$ cat config.mk
export PLATFORM = ihp-sg13g2
export DESIGN_NAME = seq_prefix_multiplier
export DESIGN_NICKNAME = d
export VERILOG_FILES = /design/src/rtl/seq_prefix_multiplier.sv
export SDC_FILE = /design/constraint.sdc
export NUM_CORES = 1
export LEC_CHECK = 0
export BUFFER_PORTS_ARGS = -buffer_cell sg13g2_buf_2
export CORE_MARGIN = 20
export CORE_UTILIZATION = 40
export CTS_BUF_LIST = sg13g2_buf_4 sg13g2_buf_8 sg13g2_buf_16
export CTS_CLUSTER_SIZE = 4
export DETAILED_ROUTE_END_ITERATION = 8
export MAX_ROUTING_LAYER = Metal4
export SETUP_SLACK_MARGIN = 0.15
export SYNTH_ARGS = -nofsm -noshare
export SYNTH_HDL_FRONTEND = slang
export SYNTH_SLANG_ARGS = --single-unit
$ cat constraint.sdc
create_clock -name clk -period 3.56 [get_ports clk]
set_input_delay 0.178 -clock clk [delete_from_list [all_inputs] [get_ports clk]]
set_output_delay 0.178 -clock clk [all_outputs]
set_load 0.1 [all_outputs]
$ cat src/rtl/seq_prefix_multiplier.sv
// seq_prefix_multiplier: running product of a gate sequence from the top index down,
// caching every prefix so a sequence sharing a prefix only multiplies its changed suffix.
module seq_prefix_multiplier #(
  parameter int NUMERIC_BITS = 19,
  parameter int SEQ_INDEX_BITS = 5,
  parameter int DEPTH = 8,
  parameter int GATE_BITS = 5,
  parameter int STAT_BITS = 16
) (
  input  logic clk,
  input  logic reset,
  input  logic flush,
  input  logic seq_valid,
  output logic seq_ready,
  input  logic [SEQ_INDEX_BITS-1:0] seq_index,
  input  logic [GATE_BITS-1:0] seq_gate,
  input  logic seq_first,
  output logic [8*NUMERIC_BITS-1:0] result_mtx,
  output logic result_valid,
  output logic seq_err,
  output logic gt_req,
  output logic [GATE_BITS-1:0] gt_gate,
  input  logic gt_ack,
  input  logic [8*NUMERIC_BITS-1:0] gt_mtx,
  output logic mul_start,
  output logic [8*NUMERIC_BITS-1:0] mul_a,
  output logic [8*NUMERIC_BITS-1:0] mul_b,
  input  logic mul_done,
  input  logic [8*NUMERIC_BITS-1:0] mul_result,
  output logic [STAT_BITS-1:0] hit_count,
  output logic [STAT_BITS-1:0] mul_count
);
  localparam int AW = DEPTH > 1 ? $clog2(DEPTH) : 1;
  localparam int MW = 8*NUMERIC_BITS;
  localparam logic [SEQ_INDEX_BITS:0] DL = (SEQ_INDEX_BITS+1)'(DEPTH);
  localparam logic [DEPTH-1:0] ONE_D = 1;
  typedef enum logic [1:0] {IDLE, FETCH, MUL, WRITE} state_t;
  state_t state, state_d;
  logic [MW-1:0] mtx [DEPTH];
  logic [GATE_BITS-1:0] tag [DEPTH];
  logic [DEPTH-1:0] root, vld, below;
  logic [MW-1:0] g_mtx;
  logic [GATE_BITS-1:0] g_tag, gate_r;
  logic g_vld, first_r, flush_pend;
  logic [AW-1:0] idx_r, ia, na;
  logic [SEQ_INDEX_BITS:0] ix, nx;
  logic err, hit, acc, do_flush, wr;
  assign ix = {1'b0, seq_index};
  assign nx = ix + (SEQ_INDEX_BITS+1)'(1);
  assign ia = seq_index[AW-1:0];
  assign na = nx[AW-1:0];
  // a non-root item needs the prefix one index above it to already be cached
  assign err = !(ix < DL) || (!seq_first && (!(nx < DL) || !vld[na]));
  assign hit = vld[ia] && tag[ia] == seq_gate && root[ia] == seq_first;
  assign below = (ONE_D << ia) - ONE_D;
  assign do_flush = state == IDLE && (flush || flush_pend);
  assign seq_ready = state == IDLE && !do_flush;
  assign acc = seq_valid && seq_ready;
  assign wr = (state == MUL && mul_done) || state == WRITE;
  assign gt_req = state == FETCH;
  assign gt_gate = gate_r;
  assign mul_a = mtx[idx_r + AW'(1)];
  assign mul_b = g_mtx;
  assign result_mtx = mtx[0];
  always_comb begin
    state_d = state;
    if (acc && !err && !hit) state_d = g_vld && g_tag == seq_gate ? (seq_first ? WRITE : MUL) : FETCH;
    if (state == FETCH && gt_ack) state_d = first_r ? WRITE : MUL;
    if (state == MUL && mul_done) state_d = IDLE;
    if (state == WRITE) state_d = IDLE;
  end
  always_ff @(posedge clk) begin
    if (reset) begin
      state <= IDLE;
      vld <= '0;
      g_vld <= 1'b0;
      flush_pend <= 1'b0;
      result_valid <= 1'b0;
      seq_err <= 1'b0;
      mul_start <= 1'b0;
      hit_count <= '0;
      mul_count <= '0;
    end else begin
      state <= state_d;
      result_valid <= (wr && idx_r == '0) || (acc && !err && hit && ia == '0);
      seq_err <= acc && err;
      mul_start <= state != MUL && state_d == MUL;
      if (mul_start && ~&mul_count) mul_count <= mul_count + STAT_BITS'(1);
      if (acc && !err && hit && ~&hit_count) hit_count <= hit_count + STAT_BITS'(1);
      if (acc) begin
        idx_r <= ia;
        gate_r <= seq_gate;
        first_r <= seq_first;
      end
      if (acc && !err && !hit) vld <= vld & ~below;
      if (state == FETCH && gt_ack) begin
        g_mtx <= gt_mtx;
        g_tag <= gate_r;
        g_vld <= 1'b1;
      end
      if (wr) vld[idx_r] <= 1'b1;
      if (do_flush) begin
        vld <= '0;
        g_vld <= 1'b0;
        flush_pend <= 1'b0;
      end else if (flush && state != IDLE) flush_pend <= 1'b1;
    end
  end
  always_ff @(posedge clk) begin
    if (wr && !reset) begin
      mtx[idx_r] <= state == WRITE ? g_mtx : mul_result;
      tag[idx_r] <= gate_r;
      root[idx_r] <= first_r;
    end
  end
endmodule

==> run_results.csv, run 1 <==
group,metric,value,unit
grt,use_metal2,0.241,
grt,top_usage_layer,"Metal2",
pwr,power_switching,11.1,mW
synth,ys_seq_elements,1477,
floorplanning,dieArea,0.353,mm^2
pwr,finalPower,57.1,mW
routing,drtPass1Iterations,5,
pwr,peakVddDrop,0.0151,V
synth,yosysWarnings,1,
clock_tree,cts_root_buf,"buf_16",
clock_tree,cts_buffer_depth,4,
synth,netlist.area_leader.share,0.590,
sta,max-slew-margin-rel,0.593,
final_layout,diodes,0,
critical_path,path_class,"flop to primary output",
hold_path,worstHoldStart,"mul_result[143]",
synth,netlist_area,0.123,mm^2
placed_design,place_hpwl,212000,um
sta,drv_fanout,1,
critical_path,critPathSlowestCell,"buf_1",
clock_tree,htree_levels,6,
synth,yosysSeqAreaShare,0.590,
clock_tree,cts_tree,"built",
pwr,seqPwrFrac,0.425,
status,failed_checks,"fanout limit",
routing,routed_wl,282000,um
critical_path,path_cells,"buf_2, buf_1, buf_1, buf_1, buf_1, mux4_1, mux2_1, buf_16",
sta,clock-skew-final,0.0378,ns
critical_path,critPathBufInv,6,
critical_path,worstRegToRegCells,9,
final_layout,fillers,14894,
final_layout,final_util,0.562,
final_layout,drive_gt1_frac,0.157,
pwr,p_per_area,335,mW/mm^2
critical_path,worstSetupEndpointType,"primary output",
clock_tree,cts_inserted_buffers,451,
critical_path,required,3.38,ns
grt,grt_use_metal4,0.00137,
placed_design,io_buffers,818,
routing,drcViolationCount,0,
pwr,clockPowerShare,0.453,
final_layout,design_area,0.170,mm^2
sta,final.min_clock_period,2.93,ns
floorplanning,chipHeight,594,um
sta,rsz0062_at_grt,"no",
final_layout,syn_to_final_growth,39.0,%
hold_path,min_path_cells,3,
grt,grtUsagemetal3,0.164,
critical_path,path_max_fanout,8,
sta,post-route-period-util,0.823,
floorplanning,initial_utilization,0.404,
sta,max_freq,0.341,GHz
grt,grt_max_degree,17,
clock_tree,clock_sinks,1477,
hold_path,hold_path_end,"mtx[7][143]",
placed_design,gp_congestion,0.748,
synth,synth_top_area_cell,"dfrbpq_1",
final_layout,multi_input_area,0.0441,mm^2
grt,grt_pass1_vias,53097,
critical_path,arrival,2.75,ns
critical_path,rrSetupSlack,1.07,ns
critical_path,worstSetupStartpointType,"flop",
critical_path,slowest_delay,0.36,ns
routing,via_per_inst,5.70,
floorplanning,core_area,0.303,mm^2
routing,vias,50642,
critical_path,cp_top_family,"buffers and inverters",
clock_tree,cts_setup_buffers,0,
clock_tree,clk_pin_slew,0.02,ns
critical_path,crit_top_cell,"buf_1",
floorplanning,fp.dieW,594,um
routing,drtIter0Drc,2221,
pwr,internal_power,45.9,mW
sta,setup_viol,0,
flow_run,maxCapViolCount,0,
status,status,"complete, but fails checks",
clock_tree,cts-resized-gates,0,
sta,hold_violations,0,
critical_path,r2r_start,"state[0]",
final_layout,fin_nets,9190,
final_layout,seq_area,0.0724,mm^2
floorplanning,io_pins,819,
grt,grt_pass1_wl,415000,um
routing,ant_nets,0,
placed_design,place_area,0.145,mm^2
floorplanning,rows,145,
clock_tree,clock_latency,0.47,ns
pwr,p_leak,9900,nW
pwr,combinationalPowerShare,0.122,
hold_path,hold_path_class,"primary input to flop",
critical_path,path_depth,8,
synth,syn_area_per_cell,21.1,um^2
critical_path,r2r_end,"mtx[5][58]",
routing,wire_per_inst,31.8,um
synth,ys_top_cells_by_area,"dfrbpq_1 (59%), a21oi_1 (10%), mux4_1 (9.8%)",
synth,syn_inst,5817,
floorplanning,nWellTaps,0,
synth,ys_types,38,
pwr,switching_share,0.195,
grt,antenna_found_initial,2,
sta,maxSlewViolCount,0,
sta,worstMarginPinSlew,1.02,ns
sta,tns,0,ns
grt,grt_usage,0.137,
grt,grt_overflow,0,
## cell type report
cell class	instances	share of cell area
clock buffer	465	0.124
clock inverter	2	0.0000745
sequential	1477	0.425
multi-input combinational	3684	0.259
tie	1477	0.0629
inverter	23	0.000766
timing repair buffer	1755	0.129
## how the worst max path moves through the flow
stage	startpoint	endpoint	slack, ns
2_1_floorplan	state[0]	mul_b[0]	1.64
3_3_place_gp	state[0]	mtx[5][114]	0.69
3_5_place_dp	state[0]	mtx[5][58]	0.79
4_1_cts	idx_r[1]	mul_a[102]	0.39
5_1_grt	idx_r[1]	mul_a[85]	0.30
6_report	idx_r[1]	mul_a[85]	0.63
## cell usage in the layout (no fill, tap or decap), types with 4 or more instances in the layout
cell           count
xor2_1            12
a221oi_1           7
nor2_1          1269
buf_16           608
nand2b_1           7
mux4_1           314
nand3_1           15
buf_8              9
nand2_1           25
buf_4             18
nand4_1            7
buf_2            731
nor4_2             6
nor2b_1           14
dfrbpq_1        1477
mux2_1           387
or2_1              4
o21ai_1           19
xnor2_1           12
inv_1             23
buf_1            610
nor3_1             9
nand3b_1           4
a21o_1             5
dlygate4sd3_1    244
and2_1           161
tiehi           1477
nor3_2            12
a21oi_1         1380
## power by group through the flow
stage,sequential (mW),combinational (mW),clock (mW)
3_3_place_gp,24.4,6.74,0
2_1_floorplan,25.6,3.70,0
6_report,24.3,6.99,25.8
5_1_grt,24.3,7.30,26.7
4_1_cts,24.3,6.95,25.9
3_5_place_dp,24.4,6.79,0
## cells in the mapped netlist
library cell,number
a21o_1,5
a21oi_1,1380
a21oi_2,1
a221oi_1,7
a22oi_1,1
and2_1,161
and3_1,2
and4_1,3
buf_1,279
buf_16,3
buf_2,242
buf_4,95
buf_8,13
dfrbpq_1,1477
inv_1,22
inv_4,1
mux2_1,387
mux4_1,314
nand2_1,25
nand2_2,1
nand2b_1,7
nand3_1,15
nand3b_1,4
nand4_1,7
nor2_1,1269
nor2_2,3
nor2b_1,14
nor3_1,9
nor3_2,12
nor4_1,1
nor4_2,6
o21ai_1,19
or2_1,4
or3_1,2
or4_1,1
tiehi,1
xnor2_1,12
xor2_1,12
## registers in the layout (all words and copies together) (netlist names), 2 cells and up
name	count
mul_b	152
root	8
mtx	1216
mul_count	16
hit_count	16
g_tag	5
idx_r	3
vld	8
tag	40
state	2
gt_gate	5
## metal layers
metal / up-vias / wire length [um]
Metal1: 26403 / -
Metal5: - / 0
Metal4: 0 / 4690
Metal3: 642 / 126000
Metal2: 23597 / 152000
## worst register-to-register path: cells and delay by family, from the launching register on
kind / cells / stage delay (ns)
and+or+nand+nor: 4 / 1.12
AOI/OAI and AO/OA: 2 / 0.28
buffers and inverters: 3 / 0.72
DFF: 1 / 0.24
## per-stage QoR
stage | std cells | setup WS (ns) | hold slack, ns
after CTS | 8831 | 0.388 | 0.0000794
final | 8883 | 0.630 | 0.154
after detailed placement | 8172 | 0.785 | 0.293
after global placement | 8172 | 0.691 | 0.290
after global routing | 8883 | 0.304 | -0.00591
after floorplan | 7293 | 1.64 | 0.263
## repair_timing
action | 4_1_cts | 5_1_grt
hold buffers | 192 | 52
endpoints found under the setup margin | 0 | 0
endpoints found under the hold margin | 291 | 279
## cell families (layout without fill, tap and decap cells)
logic type                after synthesis  in the layout  synth area share
AOI/OAI and AO/OA                    1413           1413             0.105
and+or+nand+nor                      1546           1546            0.0971
xor gates and xnor gates               24             24           0.00284
other                                   1           1477         0.0000592
muxes                                 701            701             0.155
buffers and inverters                 655           2245            0.0503
DFF                                  1477           1477             0.590
No activity file was read; power rests on OpenSTA's default activity.
==> run 2, diff against run 1 <==
Clock period 3.56 ns to 2.6 ns, I/O delays scaled along.
==> run 2 against run 1 <==
The run still ends with fanout limit unresolved. Utilization grew 0.51 points. Cell count grew 0.72%. Worst hold slack got worse by 0.014 ns. Clock skew down 0.019 ns. Sequential power increased by 37%. First-iteration DRC count rose by 3.5%. Combinational power up 39%. Cell area increased by 0.90%. Flip-flop and latch count unchanged. Count of clock-buffer cells in the layout unchanged. Worst setup slack worse by 0.38 ns. Non-clock buffer count up 64. Largest cell class unchanged.
==> run_results.csv, run 2 (same netlist as run 1, synthesis figures left out) <==
group,metric,value,unit
status,status,"complete, but fails checks",
status,failed_checks,"fanout limit",
critical_path,worstSetupEndpointType,"flop",
grt,grt_max_degree,17,
grt,grtUsagemetal3,0.164,
grt,use_metal2,0.251,
final_layout,drive_gt1_frac,0.168,
pwr,finalPower,78.3,mW
pwr,p_per_area,455,mW/mm^2
sta,tns,0,ns
grt,antenna_found_initial,4,
critical_path,arrival,2.68,ns
critical_path,required,2.93,ns
final_layout,largest_register,"mtx",
floorplanning,core_area,0.303,mm^2
sta,maxSlewViolCount,0,
critical_path,path_class,"primary input to flop",
final_layout,stdcell_count,8947,
clock_tree,cts_inserted_buffers,451,
grt,grt_pass1_wl,423000,um
sta,layout_setup_ws,0.253,ns
placed_design,gp_congestion,0.757,
routing,drcViolationCount,0,
clock_tree,htree_levels,6,
routing,wl_metal2,156000,um
sta,rsz0062_at_grt,"yes",
sta,setup_viol,0,
routing,metal4_length,4920,um
final_layout,syn_to_final_growth,40.2,%
critical_path,path_max_fanout,8,
final_layout,fillers,14832,
sta,max-slew-margin-rel,0.739,
routing,vias,51039,
floorplanning,chipHeight,594,um
grt,grt_usage,0.140,
grt,grt_use_metal4,0.00101,
routing,drtPass1Iterations,5,
flow_run,maxCapViolCount,0,
sta,clock-skew-final,0.0191,ns
placed_design,place_hpwl,213000,um
grt,top_usage_layer,"Metal2",
critical_path,worstSetupStartpointType,"primary input",
routing,route.metal3.wl,125000,um
routing,ant_nets,0,
routing,via_per_inst,5.70,
floorplanning,initial_utilization,0.404,
critical_path,slowest_delay,0.38,ns
clock_tree,clk_pin_slew,0.02,ns
routing,drtIter0Drc,2298,
critical_path,critPathBufInv,7,
placed_design,place_inst,8212,
final_layout,diodes,0,
clock_tree,cts_root_buf,"buf_16",
pwr,peakVddDrop,0.0121,V
sta,final.min_clock_period,2.35,ns
placed_design,place_ws,0.432,ns
floorplanning,dieArea,0.353,mm^2
sta,hold_violations,0,
final_layout,mostFrequentLayoutCells,"tiehi (1477), dfrbpq_1 (1476), a21oi_1 (1380)",
sta,worstMarginPinSlew,0.653,ns
routing,routed_wl,286000,um
floorplanning,fp.dieW,594,um
final_layout,largest_reg_flops,1216,
placed_design,place_area,0.146,mm^2
clock_tree,cts_tree,"built",
placed_design,io_buffers,818,
floorplanning,nWellTaps,0,
final_layout,layout_commonest_cell,"tiehi",
sta,drv_fanout,1,
sta,max_freq,0.426,GHz
clock_tree,clock_sinks,1477,
critical_path,path_cells,"dlygate4sd3_1, buf_2, buf_1, buf_2, and2_1, a21oi_1, a221oi_1, nand3_1, a21oi_2, nand3_1, buf_1, buf_1, nand3_1, a21oi_1, dlygate4sd3_1",
routing,wire_per_inst,32.0,um
floorplanning,io_pins,819,
clock_tree,clock_latency,0.46,ns
grt,grt_overflow,0,
final_layout,design_area,0.172,mm^2
grt,grt_pass1_vias,53997,
critical_path,cp_top_family,"buffers and inverters",
final_layout,fin_nets,9254,
clock_tree,cts_buffer_depth,4,
floorplanning,rows,145,
pwr,p_leak,9830,nW
sta,post-route-period-util,0.903,
critical_path,critPathSlowestCell,"dlygate4sd3_1",
hold_path,hold_path_class,"primary input to flop",
[run 2: changes by cell type in the layout (fill, tap and decap cells not counted), moves of 10 or more]
cell           previous run  this run
buf_1                   610       542
buf_2                   731       798
dlygate4sd3_1           244       267
buf_4                    18        39
buf_16                  608       619
buf_8                     9        19
[run 2: routing by layer]
layer   vias up  part of all wire
Metal4        0             0.017
Metal3      684              0.44
Metal5        -                 0
Metal2    23803              0.54
Metal1    26552                 -
[run 2: power by group]
group | total [mW] | internal, mW | switching [mW]
Sequential | 33.2 | 32.6 | 0.578
Combinational | 9.72 | 4.48 | 5.23
Clock | 35.4 | 25.9 | 9.51
Total | 78.3 | 63.0 | 15.3
[run 2: cell type report]
cell class | count | area [um^2] | share of cell area
Sequential cell | 1477 | 72400 | 0.421
Clock buffer | 465 | 21100 | 0.123
Multi-Input combinational cell | 3684 | 44100 | 0.257
Tie cell | 1477 | 10700 | 0.0623
Timing Repair Buffer | 1819 | 23500 | 0.137
Inverter | 23 | 132 | 0.000770
Clock inverter | 2 | 12.7 | 0.0000738
[run 2: through the flow]
stage | hold WS [ns] | util
3_5_place_dp | 0.283 | 0.482
5_1_grt | 0.00854 | 0.567
2_1_floorplan | 0.256 | -
6_report | 0.140 | 0.567
3_3_place_gp | 0.282 | 0.482
4_1_cts | 0.0000848 | 0.567
[run 2: repair_timing]
item	4_1_cts	5_1_grt
setup buffers	1	0
gates resized for setup	55	18
hold buffers	267	0
cloned	0	0
pin swaps	1	0
hold endpoints to repair	860	0
endpoints found under the setup margin	124	120
[run 2: worst paths after layout]
kind / startpoint / endpoint / slack (ns) / cells after the start
worst max-delay path: seq_index[2] / state[1] / 0.25 / 15
worst min-delay path: mul_result[84] / mtx[7][84] / 0.14 / 3
worst max register to register: state[0] / mtx[0][52] / 0.58 / 9
worst min register to register: mtx[3][115] / mtx[3][115] / 0.30 / 2
[run 2: tightest hold or removal path: cells and delay by family]
kind | cells | cell delay (ns)
buffers and inverters | 1 | 0.05
AOI/OAI and AO/OA | 2 | 0.35
